`src/rtl/rom_fetch_responder_pkg.sv`:
```
// Shared definitions for the fetch-bus responders: machine-cycle slots,
// tracker state encoding and bus nibble width.
package rom_fetch_responder_pkg;
  localparam int NIB_W = 4;

  localparam logic [2:0] CY_A1 = 3'd0;
  localparam logic [2:0] CY_A2 = 3'd1;
  localparam logic [2:0] CY_A3 = 3'd2;
  localparam logic [2:0] CY_M1 = 3'd3;
  localparam logic [2:0] CY_M2 = 3'd4;
  localparam logic [2:0] CY_X1 = 3'd5;
  localparam logic [2:0] CY_X2 = 3'd6;
  localparam logic [2:0] CY_X3 = 3'd7;

  typedef enum logic {
    ST_IDLE = 1'b0,
    ST_RUN  = 1'b1
  } fetch_state_e;
endpackage

```
`src/rtl/rom_fetch_responder_tracker.sv`:
```
// Sync-driven machine-cycle tracker: IDLE/RUN FSM, 8-slot counter and
// a one-clock error pulse when sync arrives outside X3.
module fetch_cycle_tracker
  import rom_fetch_responder_pkg::*;
(
  input  logic       clk,
  input  logic       rst,
  input  logic       sync,
  output logic [2:0] cycle,
  output logic       run,
  output logic       syncErr
);

  fetch_state_e state_q, state_d;
  logic [2:0]   cycle_q, cycle_d;
  logic         err_d;

  always_ff @(posedge clk or posedge rst) begin
    if (rst) begin
      state_q <= ST_IDLE;
      cycle_q <= CY_A1;
      syncErr <= 1'b0;
    end else begin
      state_q <= state_d;
      cycle_q <= cycle_d;
      syncErr <= err_d;
    end
  end

  always_comb begin
    state_d = state_q;
    cycle_d = cycle_q;
    err_d   = 1'b0;
    case (state_q)
      ST_IDLE: begin
        if (sync) begin
          state_d = ST_RUN;
          cycle_d = CY_A1;
        end
      end
      ST_RUN: begin
        if (sync) begin
          cycle_d = CY_A1;
          err_d   = (cycle_q != CY_X3);
        end else begin
          cycle_d = cycle_q + 3'd1;
        end
      end
      default: state_d = ST_IDLE;
    endcase
  end

  assign cycle = cycle_q;
  assign run   = (state_q == ST_RUN);

endmodule

```
`src/rtl/rom_fetch_responder.sv`:
```
// ROM-side instruction-fetch responder: latches the 12-bit address over
// A1..A3 and returns the addressed opcode byte as two nibbles in M1/M2.
module rom_fetch_responder
  import rom_fetch_responder_pkg::*;
#(
  parameter logic [NIB_W-1:0] CHIP_ID = 4'h0,
  parameter int               MEM_AW  = 8
) (
  input  logic              clk,
  input  logic              rst,
  input  logic              sync,
  input  logic [NIB_W-1:0]  busIn,
  output logic [NIB_W-1:0]  busOut,
  output logic              busOe,
  output logic [MEM_AW-1:0] memAddr,
  input  logic [7:0]        memData,
  output logic [2:0]        cycleOut,
  output logic              selected,
  output logic              fetchDone,
  output logic              syncErr
);

  logic [2:0]       cycle;
  logic             run;
  logic [NIB_W-1:0] aLow, aMid;

  fetch_cycle_tracker u_trk (
    .clk     (clk),
    .rst     (rst),
    .sync    (sync),
    .cycle   (cycle),
    .run     (run),
    .syncErr (syncErr)
  );

  always_ff @(posedge clk or posedge rst) begin
    if (rst) begin
      aLow      <= '0;
      aMid      <= '0;
      memAddr   <= '0;
      selected  <= 1'b0;
      fetchDone <= 1'b0;
    end else begin
      // Marks X1 of a fetch whose data phase completed without a resync.
      fetchDone <= run && selected && (cycle == CY_M2) && !sync;
      if (run) begin
        if (sync) begin
          selected <= 1'b0;
        end else begin
          case (cycle)
            CY_A1: aLow <= busIn;
            CY_A2: aMid <= busIn;
            CY_A3: begin
              memAddr  <= {aMid, aLow};
              selected <= (busIn == CHIP_ID);
            end
            CY_X3:   selected <= 1'b0;
            default: ;
          endcase
        end
      end
    end
  end

  always_comb begin
    busOut = '0;
    if (cycle == CY_M1)      busOut = memData[7:4];
    else if (cycle == CY_M2) busOut = memData[3:0];
  end

  assign busOe    = run && selected && ((cycle == CY_M1) || (cycle == CY_M2));
  assign cycleOut = cycle;

endmodule

```
`config.mk`:
```
export PLATFORM = ihp-sg13g2
export DESIGN_NAME = rom_fetch_responder
export DESIGN_NICKNAME = d
export VERILOG_FILES = /design/src/rtl/rom_fetch_responder_pkg.sv /design/src/rtl/rom_fetch_responder_tracker.sv /design/src/rtl/rom_fetch_responder.sv
export SDC_FILE = /design/constraint.sdc
export NUM_CORES = 1
export LEC_CHECK = 0
export BUFFER_PORTS_ARGS = -buffer_cell sg13g2_buf_1
export CORE_MARGIN = 20
export CORE_UTILIZATION = 49
export DETAILED_ROUTE_END_ITERATION = 12
export MAX_ROUTING_LAYER = Metal4
export PLACE_DENSITY = 0.75
export SYNTH_ARGS = -nofsm -noshare
export SYNTH_HDL_FRONTEND = slang
export SYNTH_SLANG_ARGS = --single-unit
```
`constraint.sdc`:
```
create_clock -name clk -period 1.1 [get_ports clk]
set_input_delay 0.22 -clock clk [delete_from_list [all_inputs] [get_ports clk]]
set_output_delay 0.22 -clock clk [all_outputs]
set_load 0.01 [all_outputs]
```
==> metrics.txt, run 1 <==
Post-Syn Nets=102; CP max stage delay=210 ps; setup_tns=-20.9 ps; Detail Route Antenna Nets=0; Crit path arrival time=890 ps; routed length per placed instance=26.8 um; Worst-path clk slew=70 ps; WL Metal3=1560 um; Static Leakage=0.108 uW; Tcrit/Tclk final=101%; worst hold path class=input port to register; Metal4 wire length=57 um; worst IR drop on VDD=0.00257 V; row count=16; Place WS=95.8 ps; largest net degree at the start of global routing=9; vias per inst=5.72; RSZ-0062 raised after global routing=yes; xor/xnor share of the synthesized area=2.95%; Req. time, crit path=880 ps; antenna cells=0; Tot GR Track Use=7.30%; YS warnings=1; P per Cell Area=924 mW/mm^2; post-synthesis sequential area ratio=57.2%; Cells after Synth=87; Syn Area/Cell=22.6 sq um; Yosys cell types=23; first-pass GRT wire length=5830 um; critical path capture point type=output pin; GRT overflow=0; mux cell area share after synthesis=14.7%; commonest non-fill, non-tap cell in the layout=buf_1; crit path time final=1110 ps; Pins Over Slew Limit=0; first-pass detailed-route iteration total=4; simple-gate share of the synthesized area=13.1%; Max Used Layer=Metal4; layout cell share with drive strength beyond 1=17.5%; die width=103 um; failing checks=setup timing; Root Driver=buf_2; Vert. Die Dim=103 um; CTS max path bufs=2; # setup viols final=2; compound-gate portion of the synthesized area=3.68%; critical path type=register to output pin; Metal2 WL=2060 um; DRT iter0 DRCs=42; final WL=3680 um; max-fanout violation count=0; Final HPWL DP=2890 um; CP bufs+invs=3; die area=0.0107 sq mm; Final Hold Vio Count=0; flop and latch count out of synthesis=23; Max-Cap Viols=0; Cell Chain, Critical Path=buf_8 -> nand3b_1 -> buf_4 -> o21ai_1 -> buf_2; DRC=0; synthesized cell area=0.00197 sq mm; clock skew=8.33 ps; TritonCTS buffer count=5; fmax=0.900 GHz; CP Max Fanout=5; count of hold-fix buffers inserted at cts=0; Slowest cell on crit path=dfrbpq_2; Setup WS post-layout=-11.6 ps; initial antenna violation count=0; critical path's top delay family=buffers and inverters; Placeable Area=0.00380 sq mm; Port Buffers=33; Initial Util=51.8%; htree depth=2; actual slew at the worst max-slew pin=297 ps; Setup crit start kind=register; IO Pins=34; largest family of logic cells by synthesized area=multiplexers; placer congestion estimate=0.736; status=complete, but fails checks; TAP cells=0; CTS tree=done; Sink Count=23; most frequent cells in the layout=39 x buf_1, 20 x dfrbpq_1, 16 x mux2_1, 13 x buf_2, 9 x inv_1; vias in the first global route=842; worst skew pair latency=200 ps; Vias=783; Nets=153; Relative slew margins=88.1%; Synth-to-Final Area Change=17.0%
## metal layers
layer	track usage (%)	up-vias
Metal1	-	415
Metal2	14.4	360
Metal3	7.43	8
Metal4	0	0
Metal5	-	-
## cell type report
type,count,area [sq um]
Fill cell,189,1500
Sequential cell,23,1130
Multi-Input combinational cell,51,686
Timing Repair Buffer,49,394
Clock buffer,5,45.4
Inverter,8,43.5
Clock inverter,1,5.44
## path summary, 6_finish.rpt
check / from / end / slack, ps / depth (start not counted)
worst min register to register: memAddr[1] / memAddr[1] / 320 / 1
min in group asynchronous: rst / aMid[3] / 300 / 2
worst min-delay path: busIn[1] / aLow[1] / 230 / 2
max in group asynchronous: rst / memAddr[2] / 510 / 3
worst max register to register: u_trk.cycle[2] / memAddr[5] / 60 / 5
worst max-delay path: u_trk.cycle[2] / busOut[1] / -10 / 5
## what timing repair did
item	4_1_cts	5_1_grt
setup endpoints to repair	5	5
setup buffers	3	3
endpoints found under the hold margin	0	0
gates resized for setup	12	2
cloned	0	0
pin swaps	1	2
## synth_stat cells, drive strengths merged
| library cell | instances | area share, % |
|---|---|---|
| a221oi | 1 | 0.74 |
| buf | 5 | 6.2 |
| and2 | 2 | 0.92 |
| nor2 | 4 | 1.5 |
| nand3b | 1 | 0.64 |
| nand2 | 3 | 1.1 |
| nand2b | 1 | 0.74 |
| xor2 | 1 | 0.74 |
| a21oi | 1 | 0.46 |
| and3 | 1 | 0.64 |
| nor4 | 4 | 3.9 |
| o21ai | 4 | 1.8 |
| nand3 | 6 | 2.8 |
| mux2 | 16 | 15 |
| xnor2 | 3 | 2.2 |
| nor3 | 1 | 0.46 |
| dfrbpq | 23 | 57 |
| inv | 8 | 2.2 |
| a21o | 1 | 0.64 |
| or2 | 1 | 0.46 |
## state kept, by name, indices dropped and copies added (netlist names)
register and count:
fetchDone 1, aMid 4, u_trk.syncErr 1, u_trk.cycle 3, u_trk.run 1, aLow 4, selected 1, memAddr 8
## kinds of logic (layout without fill, tap and decap cells)
group | Yosys count | count (layout)
AOI/OAI and AO/OA | 7 | 7
buffers and inverters | 13 | 63
and+or+nand+nor | 24 | 24
muxes | 16 | 16
xor gates and xnor gates | 4 | 4
DFF | 23 | 23
## report_power, final
group,internal (uW),switching (uW)
Combinational,202,160
Clock,93.7,168
Sequential,1430,81.4
## per-stage QoR
step	hold WS, ps	std cells	total power [uW]	cell area [sq um]	util (%)
final	231	137	2130	2310	60.6
after global routing	211	137	2220	2310	60.6
after CTS	222	134	2150	2280	59.9
after detailed placement	309	125	1880	2160	56.9
after global placement	302	125	1870	2160	56.9
after floorplan	299	87	1730	1970	-
## worst reg2reg max path, stage delays in order, from the launching register on
cell and delay, ps:
dfrbpq_2 210, buf_1 80, nand2b_2 140, nor4_2 120
buf_2 180, mux2_1 190
No activity file was read; power rests on OpenSTA's default activity.
==> run 2, diff against run 1 <==
- BUFFER_PORTS_ARGS: -buffer_cell sg13g2_buf_1 -> unset
- DONT_BUFFER_PORTS: unset -> 1
- PLACE_DENSITY: 0.75 -> 0.65
==> metrics.txt, run 2 (synthesis gave the netlist of run 1 again) <==
Vias=633; Static Leakage=0.121 uW; count of hold-fix buffers inserted at cts=0; biggest regs=memAddr (8), aLow (4), aMid (4); status=complete, no violations; DRC=0; routed length per placed instance=30.0 um; fmax=0.942 GHz; Worst R2R Setup Slack=150 ps; layout cell share with drive strength beyond 1=15.7%; Most flops, register=memAddr; # setup viols final=0; P per Cell Area=994 mW/mm^2; Hold Path End=u_trk.cycle[1]; Crit path arrival time=840 ps; max-fanout violation count=0; WL Metal3=1320 um; GRT overflow=0; Relative slew margins=88.8%; max reg flops=8; CP bufs+invs=2; final WL=3060 um; Cell Chain, Critical Path=buf_8 -> nand3b_1 -> buf_4 -> o21ai_1; Final Hold Vio Count=0; TAP cells=0; actual slew at the worst max-slew pin=281 ps; CP Max Fanout=6; FF-to-FF Start=u_trk.cycle[1]; Final HPWL DP=2450 um; Detail Route Antenna Nets=0; Req. time, crit path=880 ps; htree depth=2; first-pass detailed-route iteration total=4; total power=2020 uW; critical path capture point type=output pin; TritonCTS buffer count=5; CTS max path bufs=2; R2R cell count=4; Max Used Layer=Metal4; Tcrit/Tclk final=96.6%; worst skew pair latency=190 ps; critical path's top delay family=flip-flops; worst IR drop on VDD=0.00304 V; Max-Cap Viols=0; Nets=118; Metal4 wire length=23 um; crit path time final=1060 ps; CTS tree=done; Placeable Area=0.00380 sq mm; Fin Hold WS=72.6 ps; largest net degree at the start of global routing=11; Root Driver=buf_2; Pins Over Slew Limit=0; vias per inst=6.21; Vert. Die Dim=103 um; DRT iter0 DRCs=20; die width=103 um; Port Buffers=0; CP max stage delay=200 ps; Metal2 WL=1720 um; Slowest cell on crit path=dfrbpq_2; placer congestion estimate=0.806; vias in the first global route=679; row count=16; worst hold path class=input port to register; first-pass GRT wire length=4750 um; clock skew=7.51 ps; IO Pins=34; commonest non-fill, non-tap cell in the layout=dfrbpq_1; Min-Delay Path Depth=1; initial antenna violation count=0; critical path type=register to output pin; RSZ-0062 raised after global routing=yes; Initial Util=51.8%; reg2reg end=memAddr[7]; Hold Startpoint=sync; Sink Count=23; die area=0.0107 sq mm; Tot GR Track Use=6.04%; Synth-to-Final Area Change=3.32%; Setup crit start kind=register; Worst-path clk slew=60 ps; most frequent cells in the layout=20 x dfrbpq_1, 16 x mux2_1, 11 x buf_1, 9 x inv_1; antenna cells=0
## run 2: cell types whose count changed in the layout (fill, tap and decap cells not counted)
| cell | change |
|---|---|
| nand2_2 | -1 |
| nand2_1 | +1 |
| buf_1 | -28 |
| buf_2 | -7 |
## run 2: layout make-up
type | count | area [sq um]
Fill cell | 209 | 1770
Inverter | 8 | 43.5
Clock inverter | 1 | 5.44
Timing Repair Buffer | 14 | 127
Multi-Input combinational cell | 51 | 682
Clock buffer | 5 | 45.4
Sequential cell | 23 | 1130
## run 2: worst max-delay path by stage
stage                         startpoint  slack [ps]  cells past startpoint          to
final                     u_trk.cycle[2]          40                      4   busOut[2]
after global placement    u_trk.cycle[0]         110                      3     aMid[1]
after detailed placement  u_trk.cycle[1]         110                      4  memAddr[7]
after global routing      u_trk.cycle[2]         -60                      4   busOut[1]
after floorplan           u_trk.cycle[2]         150                      4     aLow[0]
after CTS                 u_trk.cycle[2]          20                      4   busOut[1]
## run 2: power breakdown
group / total [uW] / internal, uW / switching [uW]
Clock: 252 / 93.5 / 159
Sequential: 1550 / 1430 / 124
Combinational: 219 / 144 / 74.7
Total: 2020 / 1660 / 358
## run 2: stage by stage
| stage | setup TNS, ps | setup slack, ps | util (%) | std cells | area, sq um |
|---|---|---|---|---|---|
| floorplan | 0 | 148 | - | 87 | 1970 |
| global placement | 0 | 112 | 50.8 | 93 | 1930 |
| global route | -229 | -57.0 | 53.5 | 102 | 2040 |
| CTS | 0 | 15.6 | 53.1 | 100 | 2020 |
| finish | 0 | 37.9 | 53.5 | 102 | 2040 |
| detailed placement | 0 | 115 | 50.8 | 93 | 1930 |
## run 2: per-layer routing
metal | up-vias | track usage [%]
Metal5 | - | -
Metal4 | 0 | 0
Metal3 | 10 | 6.55
Metal2 | 278 | 11.4
Metal1 | 345 | -
## run 2: repair_timing
action / in CTS / in global routing
resized for setup: 5 / 1
pin swaps: 2 / 2
cloned: 0 / 0
setup endpoints to repair: 5 / 5
setup buffers: 1 / 2
==> run 3, diff against run 2 <==
- REMOVE_ABC_BUFFERS: unset -> 1
==> metrics.txt, run 3 (synthesis gave the netlist of run 1 again) <==
Tot GR Track Use=5.92%; TritonCTS buffer count=5; WL Metal3=1350 um; total power=2020 uW; DRC=0; die width=103 um; P_sw=360 uW; Pins Over Slew Limit=0; Initial Util=51.8%; max reg flops=8; placed standard-cell area=0.00192 sq mm; Vias=638; die area=0.0107 sq mm; vias per inst=6.13; placer congestion estimate=0.797; Nets=120; max-fanout violation count=0; Relative slew margins=88.3%; Min-Delay Path Depth=1; crit path time final=1020 ps; Placeable Area=0.00380 sq mm; critical path capture point type=output pin; CP Max Fanout=7; Clk pwr share=12.6%; Synth-to-Final Area Change=3.50%; vias in the first global route=678; row count=16; Final Hold Vio Count=0; Comb pwr share=10.8%; Sink Count=23; Sw Share=17.8%; actual slew at the worst max-slew pin=293 ps; P per Cell Area=992 mW/mm^2; Most flops, register=memAddr; Vert. Die Dim=103 um; Cell Chain, Critical Path=nand3b_1 -> buf_4 -> o21ai_1; commonest non-fill, non-tap cell in the layout=dfrbpq_1; Slowest cell on crit path=dfrbpq_2; Root Driver=buf_2; Detail Route Antenna Nets=0; CP max stage delay=230 ps; Final HPWL DP=2480 um; antenna cells=0; Metal4 wire length=41 um; GRT overflow=0; Setup crit start kind=register; Port Buffers=0; first-pass GRT wire length=4770 um; TAP cells=0; final WL=3060 um; Tcrit/Tclk final=92.6%; Worst-path clk slew=70 ps; cell area after layout=0.00204 sq mm; biggest regs=memAddr (8), aLow (4), aMid (4); count of hold-fix buffers inserted at cts=0; clock skew=7.32 ps; Req. time, crit path=880 ps; htree depth=2; DRT iter0 DRCs=18; Crit path arrival time=800 ps; IO Pins=34; layout cell share with drive strength beyond 1=15.4%; worst IR drop on VDD=0.00219 V; CTS max path bufs=2; largest net degree at the start of global routing=11; routed length per placed instance=29.4 um; fmax=0.982 GHz; RSZ-0062 raised after global routing=no; Place WS=75.0 ps; internal power=1660 uW; critical path type=register to output pin; CTS tree=done; worst hold path class=input port to register; first-pass detailed-route iteration total=4; Setup WS post-layout=81.6 ps; worst skew pair latency=190 ps; status=complete, no violations; Static Leakage=0.118 uW; Max-Cap Viols=0; R2R cell count=4; Fin Hold WS=77.2 ps; sequential group share of total power=76.6%; initial antenna violation count=0; most frequent cells in the layout=20 x dfrbpq_1, 16 x mux2_1, 14 x buf_1, 9 x inv_1; # setup viols final=0; Metal2 WL=1660 um
run 3: changes by cell type in the layout (fill, tap and decap cells not counted):
cell	delta
buf_8	-1
a21oi_2	+1
a21oi_1	-1
buf_1	+3
run 3: cell type report:
| type | instances | area [sq um] |
|---|---|---|
| Timing Repair Buffer | 16 | 125 |
| Clock buffer | 5 | 45.4 |
| Inverter | 8 | 43.5 |
| Clock inverter | 1 | 5.44 |
| Sequential cell | 23 | 1130 |
| Fill cell | 213 | 1760 |
| Multi-Input combinational cell | 51 | 688 |
run 3: worst max-delay path, delay by kind of cell, from the launching register on:
kind	cells	cell delay [ps]
and+or+nand+nor	1	100
AOI/OAI and AO/OA	1	170
buffers and inverters	1	100
DFF	1	230
run 3: layer usage:
| layer | vias up | GRT usage, % | part of all wire [%] |
|---|---|---|---|
| Metal3 | 12 | 6.68 | 44 |
| Metal5 | - | - | 0 |
| Metal2 | 278 | 10.8 | 54 |
| Metal1 | 348 | - | - |
| Metal4 | 0 | 0 | 1.3 |
run 3: path summary, 6_finish.rpt:
| path | slack, ps | to | from |
|---|---|---|---|
| worst max register to register | 120 | aMid[2] | u_trk.cycle[0] |
| worst max-delay path | 80 | busOut[2] | u_trk.cycle[1] |
| worst min-delay path | 80 | u_trk.cycle[1] | sync |
| min in group asynchronous | 270 | memAddr[7] | rst |
| max in group asynchronous | 560 | aMid[1] | rst |
| worst min register to register | 330 | memAddr[2] | aLow[2] |
run 3: repair_timing:
action,CTS,global route
gates resized for setup,3,3
pin swaps,3,2
setup buffers,1,5
setup endpoints to repair,5,5
run 3: through the flow:
| step | std cells | util [%] | setup TNS, ps |
|---|---|---|---|
| 2_1_floorplan | 82 | - | -82.1 |
| 3_3_place_gp | 92 | 50.5 | 0 |
| 3_5_place_dp | 92 | 50.5 | 0 |
| 4_1_cts | 99 | 52.4 | 0 |
| 5_1_grt | 104 | 53.6 | 0 |
| 6_report | 104 | 53.6 | 0 |
run 3: power groups by stage:
stage	registers (uW)	logic, uW	clock network [uW]
6_report	1550	219	254
2_1_floorplan	1540	172	0
3_3_place_gp	1580	203	0
4_1_cts	1570	212	262
5_1_grt	1580	245	289
3_5_place_dp	1590	206	0
